$ cat src/rtl/atm_pkg.sv
// Shared definitions for the ATM session front-end: command select codes,
// core result codes, user-facing status codes and the session state encoding.
package atm_pkg;

  // Card number that never names a real account.
  localparam logic [3:0] ACC_INVALID = 4'hF;

  // Command / core select codes.
  localparam logic [1:0] SEL_END      = 2'd0;
  localparam logic [1:0] SEL_BALANCE  = 2'd1;
  localparam logic [1:0] SEL_WITHDRAW = 2'd2;
  localparam logic [1:0] SEL_TRANSFER = 2'd3;

  // Result codes returned by the account core.
  localparam logic [1:0] RES_NONE      = 2'd0;
  localparam logic [1:0] RES_INSUFF_WD = 2'd1;
  localparam logic [1:0] RES_INSUFF_TR = 2'd2;
  localparam logic [1:0] RES_SUCCESS   = 2'd3;

  typedef enum logic [2:0] {
    STAT_OK        = 3'd0,
    STAT_INSUFF_WD = 3'd1,
    STAT_INSUFF_TR = 3'd2,
    STAT_BAD_PIN   = 3'd3,
    STAT_LOCKED    = 3'd4,
    STAT_BAD_ACC   = 3'd5,
    STAT_TIMEOUT   = 3'd6,
    STAT_CORE_ERR  = 3'd7
  } status_t;

  typedef enum logic [1:0] {
    S_IDLE = 2'd0,
    S_PIN  = 2'd1,
    S_MENU = 2'd2,
    S_REQ  = 2'd3
  } state_t;

endpackage

$ cat src/rtl/atm_pin_guard.sv
// PIN guard: compares the entered PIN with the account's expected PIN,
// counts consecutive wrong entries and keeps the per-account lock mask.
// The lock mask is queried combinationally with the number on an inserted card.
module atm_pin_guard
  import atm_pkg::*;
#(
  parameter int          MAX_PIN_TRIES = 3,
  parameter logic [15:0] PIN_BASE      = 16'h1000
) (
  input  logic        clk,
  input  logic        rst,
  input  logic        clear,
  input  logic        check,
  input  logic [3:0]  acc,
  input  logic [15:0] pin_code,
  input  logic [3:0]  query_acc,
  output logic        match,
  output logic        lock,
  output logic        locked
);

  localparam int            AW       = $clog2(MAX_PIN_TRIES + 1);
  localparam logic [AW-1:0] LAST_TRY = AW'(MAX_PIN_TRIES - 1);

  logic [AW-1:0] attempts;
  logic [15:0]   lock_mask;

  // Expected PIN is the base plus the account number, wrapping at 16 bits.
  assign match  = (pin_code == (PIN_BASE + {12'd0, acc}));
  // This wrong entry is the one that exhausts the allowed tries.
  assign lock   = check && !match && (attempts == LAST_TRY);
  assign locked = (query_acc != ACC_INVALID) && lock_mask[query_acc];

  // Attempt counter and lock mask update on each checked PIN entry.
  always_ff @(posedge clk or posedge rst) begin
    if (rst) begin
      attempts  <= '0;
      // NOTE: the lock mask is state that must start known (all unlocked), so it
      // is reset like any other flop rather than treated as uninitialised storage.
      lock_mask <= '0;
    end else if (clear) begin
      attempts <= '0;
    end else if (check) begin
      if (match) begin
        attempts <= '0;
      end else if (lock) begin
        attempts       <= '0;
        lock_mask[acc] <= 1'b1;
      end else begin
        attempts <= attempts + 1'b1;
      end
    end
  end

endmodule

$ cat src/rtl/atm_session_ctrl.sv
// ATM session controller: card insertion, PIN verification with lockout,
// command acceptance and a held request/response exchange with the account core.
// Optional inactivity timeout is built when ATM_TIMEOUT_EN is defined.
module atm_session_ctrl
  import atm_pkg::*;
#(
  parameter int          NUM_ACCOUNTS   = 15,
  parameter int          MAX_PIN_TRIES  = 3,
  parameter logic [15:0] PIN_BASE       = 16'h1000
`ifdef ATM_TIMEOUT_EN
  ,
  parameter int          TIMEOUT_CYCLES = 1000
`endif
) (
  input  logic        clk,
  input  logic        rst,
  input  logic        card_in,
  input  logic [3:0]  card_acc,
  input  logic        pin_valid,
  input  logic [15:0] pin_code,
  input  logic        cmd_valid,
  output logic        cmd_ready,
  input  logic [1:0]  cmd_sel,
  input  logic [9:0]  cmd_amount,
  input  logic [3:0]  cmd_dest,
  output logic        core_req,
  output logic [1:0]  core_select,
  output logic [3:0]  core_acc_origin,
  output logic [3:0]  core_acc_purpose,
  output logic [9:0]  core_amount,
  input  logic        core_rsp_valid,
  input  logic [1:0]  core_result,
  input  logic [9:0]  core_inventory,
  output logic        status_valid,
  output logic [2:0]  status_code,
  output logic [9:0]  balance_out,
  output logic        session_active,
  output logic        card_eject
);

  localparam logic [3:0] ACC_LIMIT = 4'(NUM_ACCOUNTS);

  state_t     state;
  logic [3:0] origin;
  logic       acc_ok, acc_locked, pin_check, pin_match, pin_lock;
  logic       cmd_accept, bad_dest, guard_clear, timeout_fire;

  assign acc_ok      = (card_acc < ACC_LIMIT);
  assign pin_check   = (state == S_PIN) && pin_valid;
  assign cmd_accept  = (state == S_MENU) && cmd_valid && cmd_ready;
  assign bad_dest    = (cmd_dest >= ACC_LIMIT) || (cmd_dest == origin);
  assign guard_clear = ((state == S_IDLE) && card_in && acc_ok && !acc_locked) || timeout_fire;

  atm_pin_guard #(
    .MAX_PIN_TRIES (MAX_PIN_TRIES),
    .PIN_BASE      (PIN_BASE)
  ) u_pin_guard (
    .clk       (clk),
    .rst       (rst),
    .clear     (guard_clear),
    .check     (pin_check),
    .acc       (origin),
    .pin_code  (pin_code),
    .query_acc (card_acc),
    .match     (pin_match),
    .lock      (pin_lock),
    .locked    (acc_locked)
  );

`ifdef ATM_TIMEOUT_EN
  localparam int            TW     = (TIMEOUT_CYCLES > 2) ? $clog2(TIMEOUT_CYCLES) : 1;
  localparam logic [TW-1:0] T_LAST = TW'(TIMEOUT_CYCLES - 1);

  logic [TW-1:0] idle_timer;

  // Expiry yields to user activity arriving in the same cycle.
  assign timeout_fire = ((state == S_PIN) || (state == S_MENU)) &&
                        (idle_timer == T_LAST) && !pin_check && !cmd_accept;

  // Inactivity timer: cleared outside a session and on activity, frozen in REQ.
  always_ff @(posedge clk or posedge rst) begin
    if (rst) begin
      idle_timer <= '0;
    end else if ((state == S_IDLE) || pin_check || cmd_accept || timeout_fire ||
                 ((state == S_REQ) && core_rsp_valid)) begin
      idle_timer <= '0;
    end else if (state != S_REQ) begin
      idle_timer <= idle_timer + 1'b1;
    end
  end
`else
  assign timeout_fire = 1'b0;
`endif

  // Session FSM with all user- and core-facing outputs registered.
  always_ff @(posedge clk or posedge rst) begin
    if (rst) begin
      state            <= S_IDLE;
      origin           <= '0;
      cmd_ready        <= 1'b0;
      core_req         <= 1'b0;
      core_select      <= '0;
      core_acc_origin  <= '0;
      core_acc_purpose <= '0;
      core_amount      <= '0;
      status_valid     <= 1'b0;
      status_code      <= '0;
      balance_out      <= '0;
      session_active   <= 1'b0;
      card_eject       <= 1'b0;
    end else begin
      // NOTE: non-blocking assignments only; later assignments in this block
      // override these pulse defaults without creating ordering races.
      status_valid <= 1'b0;
      card_eject   <= 1'b0;
      unique case (state)
        S_IDLE: begin
          if (card_in) begin
            if (!acc_ok) begin
              status_valid <= 1'b1;
              status_code  <= STAT_BAD_ACC;
              card_eject   <= 1'b1;
            end else if (acc_locked) begin
              status_valid <= 1'b1;
              status_code  <= STAT_LOCKED;
              card_eject   <= 1'b1;
            end else begin
              origin         <= card_acc;
              session_active <= 1'b1;
              state          <= S_PIN;
            end
          end
        end
        S_PIN: begin
          if (pin_valid) begin
            if (pin_match) begin
              cmd_ready <= 1'b1;
              state     <= S_MENU;
            end else begin
              status_valid <= 1'b1;
              status_code  <= STAT_BAD_PIN;
              if (pin_lock) begin
                card_eject     <= 1'b1;
                session_active <= 1'b0;
                state          <= S_IDLE;
              end
            end
          end else if (timeout_fire) begin
            status_valid   <= 1'b1;
            status_code    <= STAT_TIMEOUT;
            card_eject     <= 1'b1;
            session_active <= 1'b0;
            state          <= S_IDLE;
          end
        end
        S_MENU: begin
          if (cmd_accept) begin
            if (cmd_sel == SEL_END) begin
              status_valid   <= 1'b1;
              status_code    <= STAT_OK;
              card_eject     <= 1'b1;
              cmd_ready      <= 1'b0;
              session_active <= 1'b0;
              state          <= S_IDLE;
            end else if ((cmd_sel == SEL_TRANSFER) && bad_dest) begin
              status_valid <= 1'b1;
              status_code  <= STAT_BAD_ACC;
            end else begin
              core_req         <= 1'b1;
              core_select      <= cmd_sel;
              core_acc_origin  <= origin;
              core_acc_purpose <= (cmd_sel == SEL_TRANSFER) ? cmd_dest : 4'd0;
              core_amount      <= ((cmd_sel == SEL_WITHDRAW) || (cmd_sel == SEL_TRANSFER)) ?
                                  cmd_amount : 10'd0;
              cmd_ready        <= 1'b0;
              state            <= S_REQ;
            end
          end else if (timeout_fire) begin
            status_valid   <= 1'b1;
            status_code    <= STAT_TIMEOUT;
            card_eject     <= 1'b1;
            cmd_ready      <= 1'b0;
            session_active <= 1'b0;
            state          <= S_IDLE;
          end
        end
        S_REQ: begin
          if (core_rsp_valid) begin
            core_req     <= 1'b0;
            cmd_ready    <= 1'b1;
            status_valid <= 1'b1;
            state        <= S_MENU;
            case (core_result)
              RES_SUCCESS: begin
                status_code <= STAT_OK;
                if (core_select == SEL_BALANCE) balance_out <= core_inventory;
              end
              RES_INSUFF_WD: status_code <= STAT_INSUFF_WD;
              RES_INSUFF_TR: status_code <= STAT_INSUFF_TR;
              RES_NONE:      status_code <= STAT_CORE_ERR;
            endcase
          end
        end
      endcase
    end
  end

endmodule

$ cat config.mk
export PLATFORM = ihp-sg13g2
export DESIGN_NAME = atm_session_ctrl
export DESIGN_NICKNAME = d
export VERILOG_FILES = /design/src/rtl/atm_pkg.sv /design/src/rtl/atm_pin_guard.sv /design/src/rtl/atm_session_ctrl.sv
export SDC_FILE = /design/constraint.sdc
export NUM_CORES = 1
export LEC_CHECK = 0
export BUFFER_PORTS_ARGS = -buffer_cell sg13g2_buf_2
export CAP_MARGIN = 20
export CORE_ASPECT_RATIO = 0.5
export CORE_UTILIZATION = 45
export CTS_CLUSTER_SIZE = 8
export DETAILED_ROUTE_END_ITERATION = 10
export PLACE_DENSITY = 0.74
export SLEW_MARGIN = 5
export SYNTH_ARGS = -nofsm -noshare
export SYNTH_HDL_FRONTEND = slang
export SYNTH_SLANG_ARGS = --single-unit
$ cat constraint.sdc
create_clock -name clk -period 1.3 [get_ports clk]
set_input_delay 0.065 -clock clk [delete_from_list [all_inputs] [get_ports clk]]
set_output_delay 0.065 -clock clk [all_outputs]
set_load 0.005 [all_outputs]
### Word-level counts from Yosys, hierarchy flattened

Cells that the tools add are included.

* register bits after elaboration: 62

* $add $sub $neg: 2
* magnitude comparators: 5
* equality and inequality tests: 29
* mux-type cells: 69
* bitwise logic cells: 6
* reductions and logical operators: 31

Operators by type and width (count)
* $mux W1: 34
* $mux W2: 14
* $mux W3: 9
* $pmux W3 S4: 2
* $ne A2 B2 Y1 const B: 10
* $eq A16 B16 Y1: 1
* $or A16 B16 Y16: 1
* $reduce_and A4 Y1: 4
* $add A13 B4 Y14 const A: 1
* $eq A2 B2 Y1 const B: 7
* $logic_and A1 B1 Y1: 11
* $lt A4 B5 Y1 const B: 2
* $mux W10: 1
* $pmux W1 S3: 3
* $reduce_and A9 Y1: 1
* $pmux W2 S4: 1
* $reduce_and A8 Y1: 1
* $reduce_and A7 Y1: 1
* $eq A2 B1 Y1 const B: 3
* $logic_not A2 Y1: 3
* $ne A3 B3 Y1 const B: 2
* $reduce_and A6 Y1: 1
* $reduce_bool A3 Y1: 2
* $not A1 Y1: 5
* 18 further kinds: 22

### Depth between registers and ports, before layout

Gate-level depths: netlist (run 1).

* word-level depth: 9
* depth in mapped cells: 9
* mapped depth without buffers: 6

### Cells and area by module

From an unflattened synthesis (run 1), not the netlist that was laid out.

* cells, all modules: 307
* area total of the unflattened synthesis: 5713.5 um^2

By module, submodules not included
* atm_session_ctrl: instances 1, cells each 187, area an instance 3793.8 um^2
* atm_pin_guard: instances 1, cells each 120, area an instance 1919.6 um^2

### Worst setup path after synthesis (run 1)

No wires, ideal clock.

* path kind: register to register
* from: reg origin[3]
* to: reg status_code[2]
* library setup time: 0.122 ns
* arrival: 1.125 ns
* path slack: 0.054 ns
* stages on the path, launching flop included: 7
* period minus slack after synthesis: 1.246 ns
* cell sequence: dfrbpq_1 xnor2_1 nand3_1 nor4_2 a221oi_1 o21ai_1 mux2_1

* word-level cells in the longest chain between the ends: 5
* elaborated cells between the ends (all ways): 8
* those cells by class: 1 x add/sub; 4 x eq/ne; 3 x reduce/logical

Ends and longest elaborated chain
* from (decl): RTL line atm_session_ctrl.sv:44 `logic [3:0] origin;`
* from (signal assigned): RTL line atm_session_ctrl.sv:128 `origin <= card_acc;`
* branches (longest 4 deep; another with $add A13 B4 Y14)
* $reduce_and A7 Y1 (no line) (*)
* to (signal assigned): RTL line atm_session_ctrl.sv:160 `status_code <= STAT_OK;`
* to (signal assigned): RTL line atm_session_ctrl.sv:167 `status_code <= STAT_BAD_ACC;`
* to (signal assigned): RTL line atm_session_ctrl.sv:180 `status_code <= STAT_TIMEOUT;`
* to (decl): RTL line atm_session_ctrl.sv:35 `output logic [2:0] status_code,`

Every way passes the cells marked *.
A chain may end at the register's enable or synchronous reset.

### Final worst setup path (run 1)

* from: in cmd_dest[0]
* to: reg status_code[1]

* word-level cells in the longest chain between the ends: 5
* elaborated cells between the ends (all ways): 6
* those cells by class: 1 x order compare; 2 x eq/ne; 3 x reduce/logical

Ends and longest elaborated chain
* from (decl): RTL line atm_session_ctrl.sv:25 `input logic [3:0] cmd_dest,`
* $ge A4 B4 Y1 or $eq A4 B4 Y1 (tied branches): RTL line atm_session_ctrl.sv:51 `assign bad_dest = (cmd_dest >= ACC_LIMIT) || (cmd_dest == origin);`
* $logic_or A1 B1 Y1 (*): RTL line atm_session_ctrl.sv:51
* $logic_and A1 B1 Y1 (*): RTL line atm_session_ctrl.sv:165 `end else if ((cmd_sel == SEL_TRANSFER) && bad_dest) begin`
* $ne A3 B1 Y1 (no line) (*)
* $reduce_and A7 Y1 (no line) (*)

Mark *: on every way between the ends. The rest lies on a longest branch, timed or not.

==> run_results.csv, run 1 <==
group,metric,value,unit
status,status,"complete, but fails checks",
status,violations,"max-fanout violations",
power_and_ir_drop,power_leakage,0.315,uW
floorplanning,core,11600,um^2
setup_path,cp_slowest_cell,"dlygate4sd3_1",
logic_synthesis,yosysWarnings,1,
clock_tree,cts.htree.levels,4,
detailed_routing,viasPerCell,5.83,
setup_path,path_buf_inv,4,
global_route,gr-usage-all-layers,7.78,%
final_layout,area_growth_syn_to_layout,43.6,%
setup_path,reg2reg_from,"state[0]$_DFFE_PP0P_",
global_route,grt_pass1_wl,18800,um
setup_path,critPathLaunch,"cmd_dest[0]",
floorplanning,core.rowCount,20,
setup_path,crit_type,"in2reg",
setup_path,critical_path.top_delay_family,"buffers and inverters",
floorplanning,start_util,46.2,%
logic_synthesis,syn_nets,344,
setup_path,path_common_cell,"buf_2",
setup_path,crit_end,"status_code[1]$_DFFE_PP0P_",
place,post_dp_cell_area,6450,um^2
place,dp_slack,-28.8,ps
clock_tree,cts.sinks,62,
detailed_routing,drc,0,
timing,holdWs,12.4,ps
timing,maxSlewViolCount,0,
final_layout,drive_gt1_share,29.8,%
setup_path,crit_required,1470,ps
floorplanning,die_w,190,um
logic_synthesis,ys_ff_latch,62,
setup_path,ff2ff_path_depth,7,
timing,final.min_clock_period,1270,ps
place,gp_congestion,0.480,
worst_hold_path,worstHoldPathType,"in2reg",
power_and_ir_drop,vdd_ir_drop_max,12.9,mV
detailed_routing,wire_per_inst,26.2,um
clock_tree,cts.clk_slew.worst_paths,30,ps
timing,relSlewSlack,90.7,%
final_layout,fin_nets,521,
setup_path,arrival,1440,ps
floorplanning,die-area,21300,um^2
global_route,antenna_found_initial,0,
setup_path,critical_path.max_fanout,4,
final_layout,fin_cells,467,
logic_synthesis,postSynthCellCount,290,
global_route,grt_overflow,0,
global_route,grt_max_degree,17,
detailed_routing,drtIter0Drc,149,
timing,tightest_slew,234,ps
setup_path,max_stage_delay,380,ps
setup_path,cp-end-kind,"register",
floorplanning,io_pins,92,
timing,grt_setup_unrepaired,"yes",
detailed_routing,antenna_left,0,
place,dp_cells,414,
logic_synthesis,syn_avg_cell_area,18.6,um^2
timing,fin_skew,8.16,ps
place,io_buffers,91,
timing,hold_viol,0,
clock_tree,clk-insertion-delay-late,290,ps
clock_tree,cts_tree,"built",
power_and_ir_drop,power.density,862,nW/um^2
clock_tree,numCtsBuffers,17,
setup_path,cp_cell_sequence,"dlygate4sd3_1 -> buf_2 -> xor2_1 -> nor3_2 -> a22oi_1 -> buf_2 -> a221oi_1 -> o21ai_1 -> buf_2 -> mux2_1",
global_route,grt_pass1_vias,2721,
setup_path,start_kind,"input port",
place,dpl.hpwl,9020,um
detailed_routing,route.vias.total,2722,
detailed_routing,first_pass_iters,4,
final_layout,num_antenna_cells,0,
timing,finalCritPeriodShare,97.8,%
logic_synthesis,synth.distinct_cells,29,
setup_path,rrSetupSlack,50,ps
timing,drv_fanout,1,
logic_synthesis,syn_area,5390,um^2
run,max-cap-violations,0,
clock_tree,clk_path_buf_depth,2,
detailed_routing,finalWirelength,12200,um
logic_synthesis,yosysSeqAreaShare,56.4,%
timing,setup_violations,0,
floorplanning,dieHeight,112,um
timing,fmax,787,MHz
timing,fin_ws,28.8,ps
timing,tns,0,ps
setup_path,cp.depth,10,
final_layout,design_area,7740,um^2
floorplanning,nWellTaps,0,
clock_tree,cts_root_buf,"buf_8",
setup_path,r2r-end,"state[0]$_DFFE_PP0P_",
final cells by class:
type | instances | area, um^2
fillers | 531 | 3910
flip-flops and latches | 62 | 3040
multi-input cells | 197 | 2140
repair buffers | 170 | 1690
clock buffers | 17 | 749
inverters | 19 | 107
clock inverters | 2 | 10.9
cell usage in the layout (no fill, tap or decap), types with 3 or more instances in the layout:
cell           instances
xor2_1                 4
and2_1                 4
nor2_1                16
dlygate4sd3_1         26
xnor2_1                4
a22oi_1                4
buf_4                  4
nor2b_1                7
a21oi_1                9
a21o_1                13
nand4_1                3
buf_1                 37
inv_1                 19
buf_16                16
mux2_1                25
nand3_1                7
o21ai_1               32
nor4_2                 3
nand2_1               44
buf_2                103
dfrbpq_1              61
sequential cells by signal, summed over array words and instances (netlist names):
signal                 cells
balance_out               10
card_eject                 1
cmd_ready                  1
core_acc_origin            4
core_acc_purpose           4
core_amount               10
core_req                   1
core_select                2
origin                     4
session_active             1
state                      2
status_code                3
status_valid               1
u_pin_guard.attempts       2
u_pin_guard.lock_mask     16
cell usage after synthesis (all sizes together):
master | n | area [um^2]
dfrbpq | 62 | 3040
nand2 | 45 | 327
o21ai | 32 | 290
mux2 | 25 | 454
inv | 19 | 103
nor2 | 17 | 123
a21o | 14 | 178
buf | 12 | 129
a21oi | 9 | 81.6
nor2b | 8 | 72.6
nand3 | 7 | 63.5
and2 | 5 | 45.4
a22oi | 4 | 43.4
and3 | 4 | 50.8
nor4 | 4 | 76.2
xnor2 | 4 | 58.1
xor2 | 4 | 58.1
nand2b | 3 | 27.2
nand4 | 3 | 32.7
nor3 | 3 | 27.2
or4 | 2 | 29.0
a221oi | 1 | 14.5
and4 | 1 | 14.5
mux4 | 1 | 38.1
nand3b | 1 | 12.7
layer usage:
| metal | GRT usage, % | part of all wire, % | up-vias | wire [um] |
|---|---|---|---|---|
| Metal5 | 0 | 0.074 | - | 9 |
| Metal4 | 0.262 | 3.9 | 4 | 481 |
| Metal3 | 10.8 | 38 | 94 | 4670 |
| Metal2 | 21.6 | 58 | 1231 | 7060 |
| Metal1 | - | - | 1393 | - |
stage by stage:
step	utilization [%]	power, uW
after floorplan	-	3720
after global placement	55.3	4000
after detailed placement	55.3	4060
after CTS	65.5	6650
after global routing	66.4	6920
final	66.4	6670
logic make-up after synthesis:
kind of cell              count (synthesis)  synth area share, %
muxes                                    26                 9.13
DFF                                      62                 56.4
xor gates and xnor gates                  8                 2.16
buffers and inverters                    31                 4.31
AOI/OAI and AO/OA                        60                 11.3
and+or+nand+nor                         103                 16.7
repair_timing:
| item | in CTS | in global routing |
|---|---|---|
| hold buffers | 26 | 0 |
| hold endpoints to repair | 24 | 0 |
| endpoints found under the setup margin | 0 | 42 |
| gates resized for setup | 0 | 18 |
| setup buffers | 0 | 8 |
power by group:
group          total, uW  internal, uW  switching (uW)
clock               2520          1840             681
sequential          3140          3000             133
combinational       1010           507             504
worst reg2reg max path: stages (launching register included):
cell      delay, ps
dfrbpq_1        210
inv_1            80
buf_2           120
nand3_1         170
nor3_1          180
a21o_2          170
nor2_1           70
o21ai_1         120
worst min path at each step:
stage,end,startpoint,depth (start not counted),slack (ps)
floorplan,core_acc_purpose[0]$_DFFE_PP0P_,cmd_dest[0],2,170
global placement,core_amount[4]$_DFFE_PP0P_,cmd_amount[4],3,240
detailed placement,core_amount[4]$_DFFE_PP0P_,cmd_amount[4],3,250
CTS,core_amount[9]$_DFFE_PP0P_,cmd_sel[1],3,2
global route,core_select[1]$_DFFE_PP0P_,cmd_sel[1],2,10
finish,core_amount[9]$_DFFE_PP0P_,cmd_sel[1],3,10
Note: power is estimated with default switching activity, not from simulation.
==> run 2, diff against run 1 <==
--- a/config.mk
+++ b/config.mk
@@ -5,13 +5,12 @@
 export SDC_FILE = /design/constraint.sdc
 export NUM_CORES = 1
 export LEC_CHECK = 0
-export BUFFER_PORTS_ARGS = -buffer_cell sg13g2_buf_2
 export CAP_MARGIN = 20
 export CORE_ASPECT_RATIO = 0.5
 export CORE_UTILIZATION = 45
 export CTS_CLUSTER_SIZE = 8
 export DETAILED_ROUTE_END_ITERATION = 10
-export PLACE_DENSITY = 0.74
+export DONT_BUFFER_PORTS = 1
 export SLEW_MARGIN = 5
 export SYNTH_ARGS = -nofsm -noshare
 export SYNTH_HDL_FRONTEND = slang
==> constraint.sdc (replaced) <==
create_clock -name clk -period 1.3 [get_ports clk]
set_input_delay 0.065 -clock clk [delete_from_list [all_inputs] [get_ports clk]]
set_output_delay 0.065 -clock clk [all_outputs]
set_load 0.01 [all_outputs]
==> run_results.csv, run 2 (synthesis gave the netlist of run 1 again) <==
group,metric,value,unit
setup_path,ff2ff_path_depth,7,
place,post_dp_cell_area,5540,um^2
status,violations,"negative hold slack, max-fanout violations",
global_route,grt_max_degree,17,
floorplanning,core,11600,um^2
detailed_routing,route.vias.total,2414,
final_layout,largest_register_ffs,16,
global_route,gr-usage-all-layers,7.55,%
timing,grt_setup_unrepaired,"no",
timing,fmax,813,MHz
clock_tree,cts_root_buf,"buf_8",
clock_tree,numCtsBuffers,17,
final_layout,multiInputGateArea,2150,um^2
floorplanning,core.rowCount,20,
status,status,"complete, but fails checks",
detailed_routing,metal4_length,230,um
detailed_routing,viasPerCell,6.32,
timing,maxSlewViolCount,0,
final_layout,fillCellCount,553,
timing,setup_violations,0,
place,dpl.hpwl,8390,um
power_and_ir_drop,switchingPower,1260,uW
timing,fin_skew,5.89,ps
global_route,grt_overflow,0,
run,max-cap-violations,0,
final_layout,num_antenna_cells,0,
timing,holdWs,-1.74,ps
final_layout,design_area,7130,um^2
final_layout,fin_nets,436,
detailed_routing,wl_metal2,6490,um
clock_tree,cts.clk_slew.worst_paths,30,ps
timing,tns,0,ps
power_and_ir_drop,clock_power_share,38.5,%
final_layout,mostFrequentLayoutCell,"dfrbpq_1",
detailed_routing,drc,0,
clock_tree,cts.htree.levels,4,
power_and_ir_drop,switching_share,19.3,%
place,gp_congestion,0.513,
final_layout,regMostFlops,"u_pin_guard.lock_mask",
place,io_buffers,0,
setup_path,crit_required,1470,ps
detailed_routing,drtIter0Drc,146,
power_and_ir_drop,seqPwrFrac,48.6,%
setup_path,start_kind,"register",
power_and_ir_drop,power.density,920,nW/um^2
detailed_routing,wire_per_inst,30.4,um
final_layout,final_cell_mix,"dfrbpq_1 (57), dlygate4sd3_1 (46), nand2_1 (44), o21ai_1 (32), buf_1 (28)",
power_and_ir_drop,power_leakage,0.347,uW
clock_tree,cts.sinks,62,
setup_path,arrival,1400,ps
final_layout,largest_registers,"u_pin_guard.lock_mask: 16 flops, balance_out: 10 flops, core_amount: 10 flops",
global_route,grt_pass1_wl,17800,um
power_and_ir_drop,combPwrFrac,12.9,%
floorplanning,dieHeight,112,um
floorplanning,start_util,46.2,%
floorplanning,nWellTaps,0,
setup_path,cp-end-kind,"register",
setup_path,crit_type,"reg2reg",
worst_hold_path,hold_path_depth,3,
floorplanning,die_w,190,um
timing,final.min_clock_period,1230,ps
clock_tree,clk_path_buf_depth,2,
setup_path,critical_path.max_fanout,5,
final_layout,drive_gt1_share,12.0,%
floorplanning,die-area,21300,um^2
clock_tree,cts_tree,"built",
timing,drv_fanout,1,
timing,relSlewSlack,89.6,%
power_and_ir_drop,intPower,5300,uW
timing,tightest_slew,260,ps
global_route,antenna_found_initial,0,
floorplanning,io_pins,92,
final_layout,area_growth_syn_to_layout,32.4,%
detailed_routing,first_pass_iters,4,
power_and_ir_drop,vdd_ir_drop_max,8.13,mV
final_layout,regArea,3050,um^2
timing,finalCritPeriodShare,94.6,%
detailed_routing,finalWirelength,11600,um
detailed_routing,wl_metal3,4880,um
clock_tree,clk-insertion-delay-late,290,ps
worst_hold_path,worstHoldPathType,"in2reg",
global_route,grt_pass1_vias,2508,
timing,hold_viol,1,
detailed_routing,antenna_left,0,
-- run 2: final cells by class --
cell class / instances / share of cell area, %
sequential: 62 / 42.7
inverter: 19 / 1.50
timing repair buffer: 85 / 14.9
clock inverter: 2 / 0.153
multi-input combinational: 197 / 30.2
clock buffer: 17 / 10.5
-- run 2: final timing paths --
path / endpoint / slack (ps) / start
setup reg to reg: u_pin_guard.lock_mask[10]$_DFFE_PP0P_ / 70 / origin[0]$_DFFE_PP0P_
hold reg to reg: u_pin_guard.lock_mask[4]$_DFFE_PP0P_ / 280 / u_pin_guard.lock_mask[4]$_DFFE_PP0P_
setup / recovery: u_pin_guard.lock_mask[10]$_DFFE_PP0P_ / 70 / origin[0]$_DFFE_PP0P_
hold / removal: origin[3]$_DFFE_PP0P_ / -2 / card_acc[3]
max in group asynchronous: u_pin_guard.attempts[0]$_DFFE_PP0P_ / 460 / rst
min in group asynchronous: balance_out[3]$_DFFE_PP0P_ / 380 / rst
-- run 2: timing repair --
item                       CTS  global route
hold buffers                46             0
resized for setup            1            17
setup buffers                0             3
pin swaps                    0             5
gates cloned                 0             0
setup endpoints to repair    1            51
hold endpoints to repair    34             0
-- run 2: power groups by stage --
stage	Sequential, uW	Combinational (uW)	Clock (uW)
global placement	3190	703	0
floorplan	3150	589	0
global route	3220	933	2630
finish	3190	846	2530
detailed placement	3200	725	0
CTS	3180	814	2550
-- run 2: worst max-delay path, stage by stage (launching register included) --
cell      delay (ps)
dfrbpq_2         210
xnor2_1          100
nand3_1           60
nor4_2            50
buf_1             90
nor4_2           210
and3_1           260
a21o_1           130
-- run 2: routing by layer --
metal	up-vias	GRT usage (%)	share of wire, %
Metal2	1151	20.4	56
Metal3	37	10.9	42
Metal4	0	0.219	2.0
Metal1	1226	-	-
Metal5	-	0	0
-- run 2: through the flow --
step / utilization [%] / std cells / worst slack (ps) / total power, uW
6_report: 61.2 / 382 / 70.2 / 6560
5_1_grt: 61.2 / 382 / 9.10 / 6790
4_1_cts: 60.5 / 379 / 3.09 / 6540
3_5_place_dp: 47.5 / 314 / -4.49 / 3930
3_3_place_gp: 47.5 / 314 / 16.2 / 3900
2_1_floorplan: - / 290 / 53.6 / 3740
==> run 3, diff against run 2 <==
--- a/config.mk
+++ b/config.mk
@@ -5,7 +5,8 @@
 export SDC_FILE = /design/constraint.sdc
 export NUM_CORES = 1
 export LEC_CHECK = 0
-export CAP_MARGIN = 20
+export ABC_AREA = 1
+export CAP_MARGIN = 10
 export CORE_ASPECT_RATIO = 0.5
 export CORE_UTILIZATION = 45
 export CTS_CLUSTER_SIZE = 8
==> run_results.csv, run 3 <==
group,metric,value,unit
status,status,"complete, but fails checks",
status,violations,"max-fanout violations",
global_route,antenna_found_initial,0,
detailed_routing,route.vias.total,2800,
power_and_ir_drop,power.density,1040,nW/um^2
detailed_routing,metal4_length,530,um
timing,hold_viol,0,
setup_path,start_kind,"input port",
logic_synthesis,yosysSeqAreaShare,53.4,%
final_layout,design_area,7270,um^2
logic_synthesis,synthTopCellsByCount,"nand2_1 (85), dfrbpq_1 (62), inv_1 (55)",
timing,relSlewSlack,90.9,%
power_and_ir_drop,power_leakage,0.354,uW
setup_path,critPathLaunch,"cmd_sel[1]",
global_route,grt_pass1_wl,19200,um
setup_path,rrSetupSlack,100,ps
clock_tree,cts.sinks,62,
detailed_routing,drc,0,
setup_path,crit_type,"in2reg",
timing,drv_fanout,1,
timing,final.min_clock_period,1220,ps
worst_hold_path,worstHoldPathType,"in2reg",
clock_tree,cts_root_buf,"buf_8",
floorplanning,dieHeight,115,um
detailed_routing,antenna_left,0,
logic_synthesis,synth.area.top_cells,"dfrbpq_1 (53%), nand2_1 (11%), o21ai_1 (7.0%), nand3_1 (5.4%), inv_1 (5.3%)",
power_and_ir_drop,power.total,7590,uW
setup_path,reg2reg_from,"origin[0]$_DFFE_PP0P_",
final_layout,fin_nets,516,
detailed_routing,wire_per_inst,27.1,um
global_route,grt_max_degree,17,
clock_tree,numCtsBuffers,17,
floorplanning,die-area,22200,um^2
global_route,gr-usage-all-layers,7.85,%
logic_synthesis,synthFlopType,"dfrbpq_1",
setup_path,crit_required,1450,ps
logic_synthesis,yosysWarnings,1,
detailed_routing,drtIter0Drc,184,
final_layout,mostFrequentLayoutCell,"nand2_1",
global_route,grt_pass1_vias,2865,
timing,fmax,817,MHz
timing,fin_skew,9.50,ps
final_layout,final_cell_mix,"nand2_1 (83), dfrbpq_1 (61), inv_1 (56), o21ai_1 (44), dlygate4sd3_1 (35)",
clock_tree,cts_tree,"built",
clock_tree,cts.clk_slew.worst_paths,30,ps
final_layout,regMostFlops,"u_pin_guard.lock_mask",
logic_synthesis,synth.top_cell.area_share,53.4,%
floorplanning,core,12000,um^2
final_layout,num_antenna_cells,0,
logic_synthesis,syn_avg_cell_area,15.1,um^2
place,dpl.hpwl,9300,um
place,io_buffers,0,
clock_tree,cts.htree.levels,4,
setup_path,critical_path.max_fanout,8,
clock_tree,clk-insertion-delay-late,300,ps
setup_path,r2r-end,"core_amount[1]$_DFFE_PP0P_",
detailed_routing,wl_metal2,6560,um
run,max-cap-violations,0,
final_layout,largest_registers,"u_pin_guard.lock_mask: 16 flops, balance_out: 10 flops, core_amount: 10 flops",
setup_path,ff2ff_path_depth,11,
floorplanning,nWellTaps,0,
logic_synthesis,syn_area,5690,um^2
place,post_dp_cell_area,5860,um^2
logic_synthesis,synth.distinct_cells,23,
final_layout,drive_gt1_share,10.8,%
logic_synthesis,ys_ff_latch,62,
logic_synthesis,yosysTopAreaCell,"dfrbpq_1",
clock_tree,clk_path_buf_depth,2,
setup_path,cp-end-kind,"register",
detailed_routing,finalWirelength,12500,um
detailed_routing,viasPerCell,6.06,
floorplanning,core.rowCount,20,
global_route,grt_overflow,0,
power_and_ir_drop,vdd_ir_drop_max,13.6,mV
final_layout,largest_register_ffs,16,
floorplanning,die_w,194,um
timing,setup_violations,0,
timing,maxSlewViolCount,0,
detailed_routing,first_pass_iters,4,
worst_hold_path,worstHoldStart,"core_result[1]",
floorplanning,io_pins,92,
place,gp_congestion,0.539,
timing,tightest_slew,227,ps
detailed_routing,top_layer,"Metal4",
detailed_routing,wl_metal3,5440,um
setup_path,arrival,1370,ps
logic_synthesis,postSynthCellCount,376,
logic_synthesis,syn_nets,430,
final_layout,area_growth_syn_to_layout,27.8,%
setup_path,crit_end,"core_amount[1]$_DFFE_PP0P_",
logic_synthesis,yosysMostFrequentCell,"nand2_1",
timing,finalCritPeriodShare,94.1,%
floorplanning,start_util,47.5,%
[run 3: how the worst min path moves through the flow]
stage | endpoint | cells past startpoint
2_1_floorplan | core_acc_purpose[0]$_DFFE_PP0P_ | 2
3_3_place_gp | core_amount[5]$_DFFE_PP0P_ | 2
3_5_place_dp | core_acc_purpose[1]$_DFFE_PP0P_ | 2
4_1_cts | status_code[2]$_DFFE_PP0P_ | 5
5_1_grt | card_eject$_DFF_PP0_ | 3
6_report | status_code[2]$_DFFE_PP0P_ | 5
[run 3: repair_timing]
item | 4_1_cts | 5_1_grt
endpoints found under the setup margin | 0 | 31
gates resized for setup | 0 | 10
setup buffers | 0 | 6
hold buffers | 35 | 0
endpoints found under the hold margin | 38 | 0
[run 3: power breakdown]
group	switching [uW]	total [uW]	internal, uW
Sequential	370	3700	3330
Combinational	774	1350	577
Clock	700	2540	1840
Total	1840	7590	5750
[run 3: kinds of logic after synthesis]
| kind of cell | after synthesis | share of synthesized area (%) |
|---|---|---|
| AOI/OAI and AO/OA | 53 | 8.45 |
| muxes | 11 | 3.51 |
| and+or+nand+nor | 176 | 25.4 |
| DFF | 62 | 53.4 |
| xor gates and xnor gates | 7 | 1.79 |
| buffers and inverters | 67 | 7.49 |
[run 3: cell type report]
type                       count  area (um^2)
fill                         600         4700
sequential                    62         3040
multi-input combinational    247         2240
timing repair buffer          74          885
clock buffer                  17          749
inverter                      60          345
clock inverter                 2         10.9
[run 3: stage by stage]
step	worst slack [ps]	hold WS [ps]	setup TNS (ps)	std cells	utilization, %
CTS	48.0	15.4	0	456	60.1
global route	-1.84	33.2	-1.84	462	60.7
finish	76.6	31.0	0	462	60.7
floorplan	200	168	0	376	-
global placement	56.9	177	0	402	49.0
detailed placement	64.6	181	0	402	49.0
[run 3: critical path: stages]
cell           delay, ps
dlygate4sd3_1        380
nand2_1               90
inv_1                 80
o21ai_1               60
a21oi_1               90
nand2b_1              80
nand2_2               50
nor2b_2               50
nand2_2               50
buf_2                130
buf_4                140
nand2_1               60
o21ai_1               70
[run 3: layer usage]
metal | vias up | track usage [%]
Metal3 | 68 | 12.4
Metal1 | 1429 | -
Metal5 | - | 0
Metal2 | 1303 | 19.6
Metal4 | 0 | 0.334
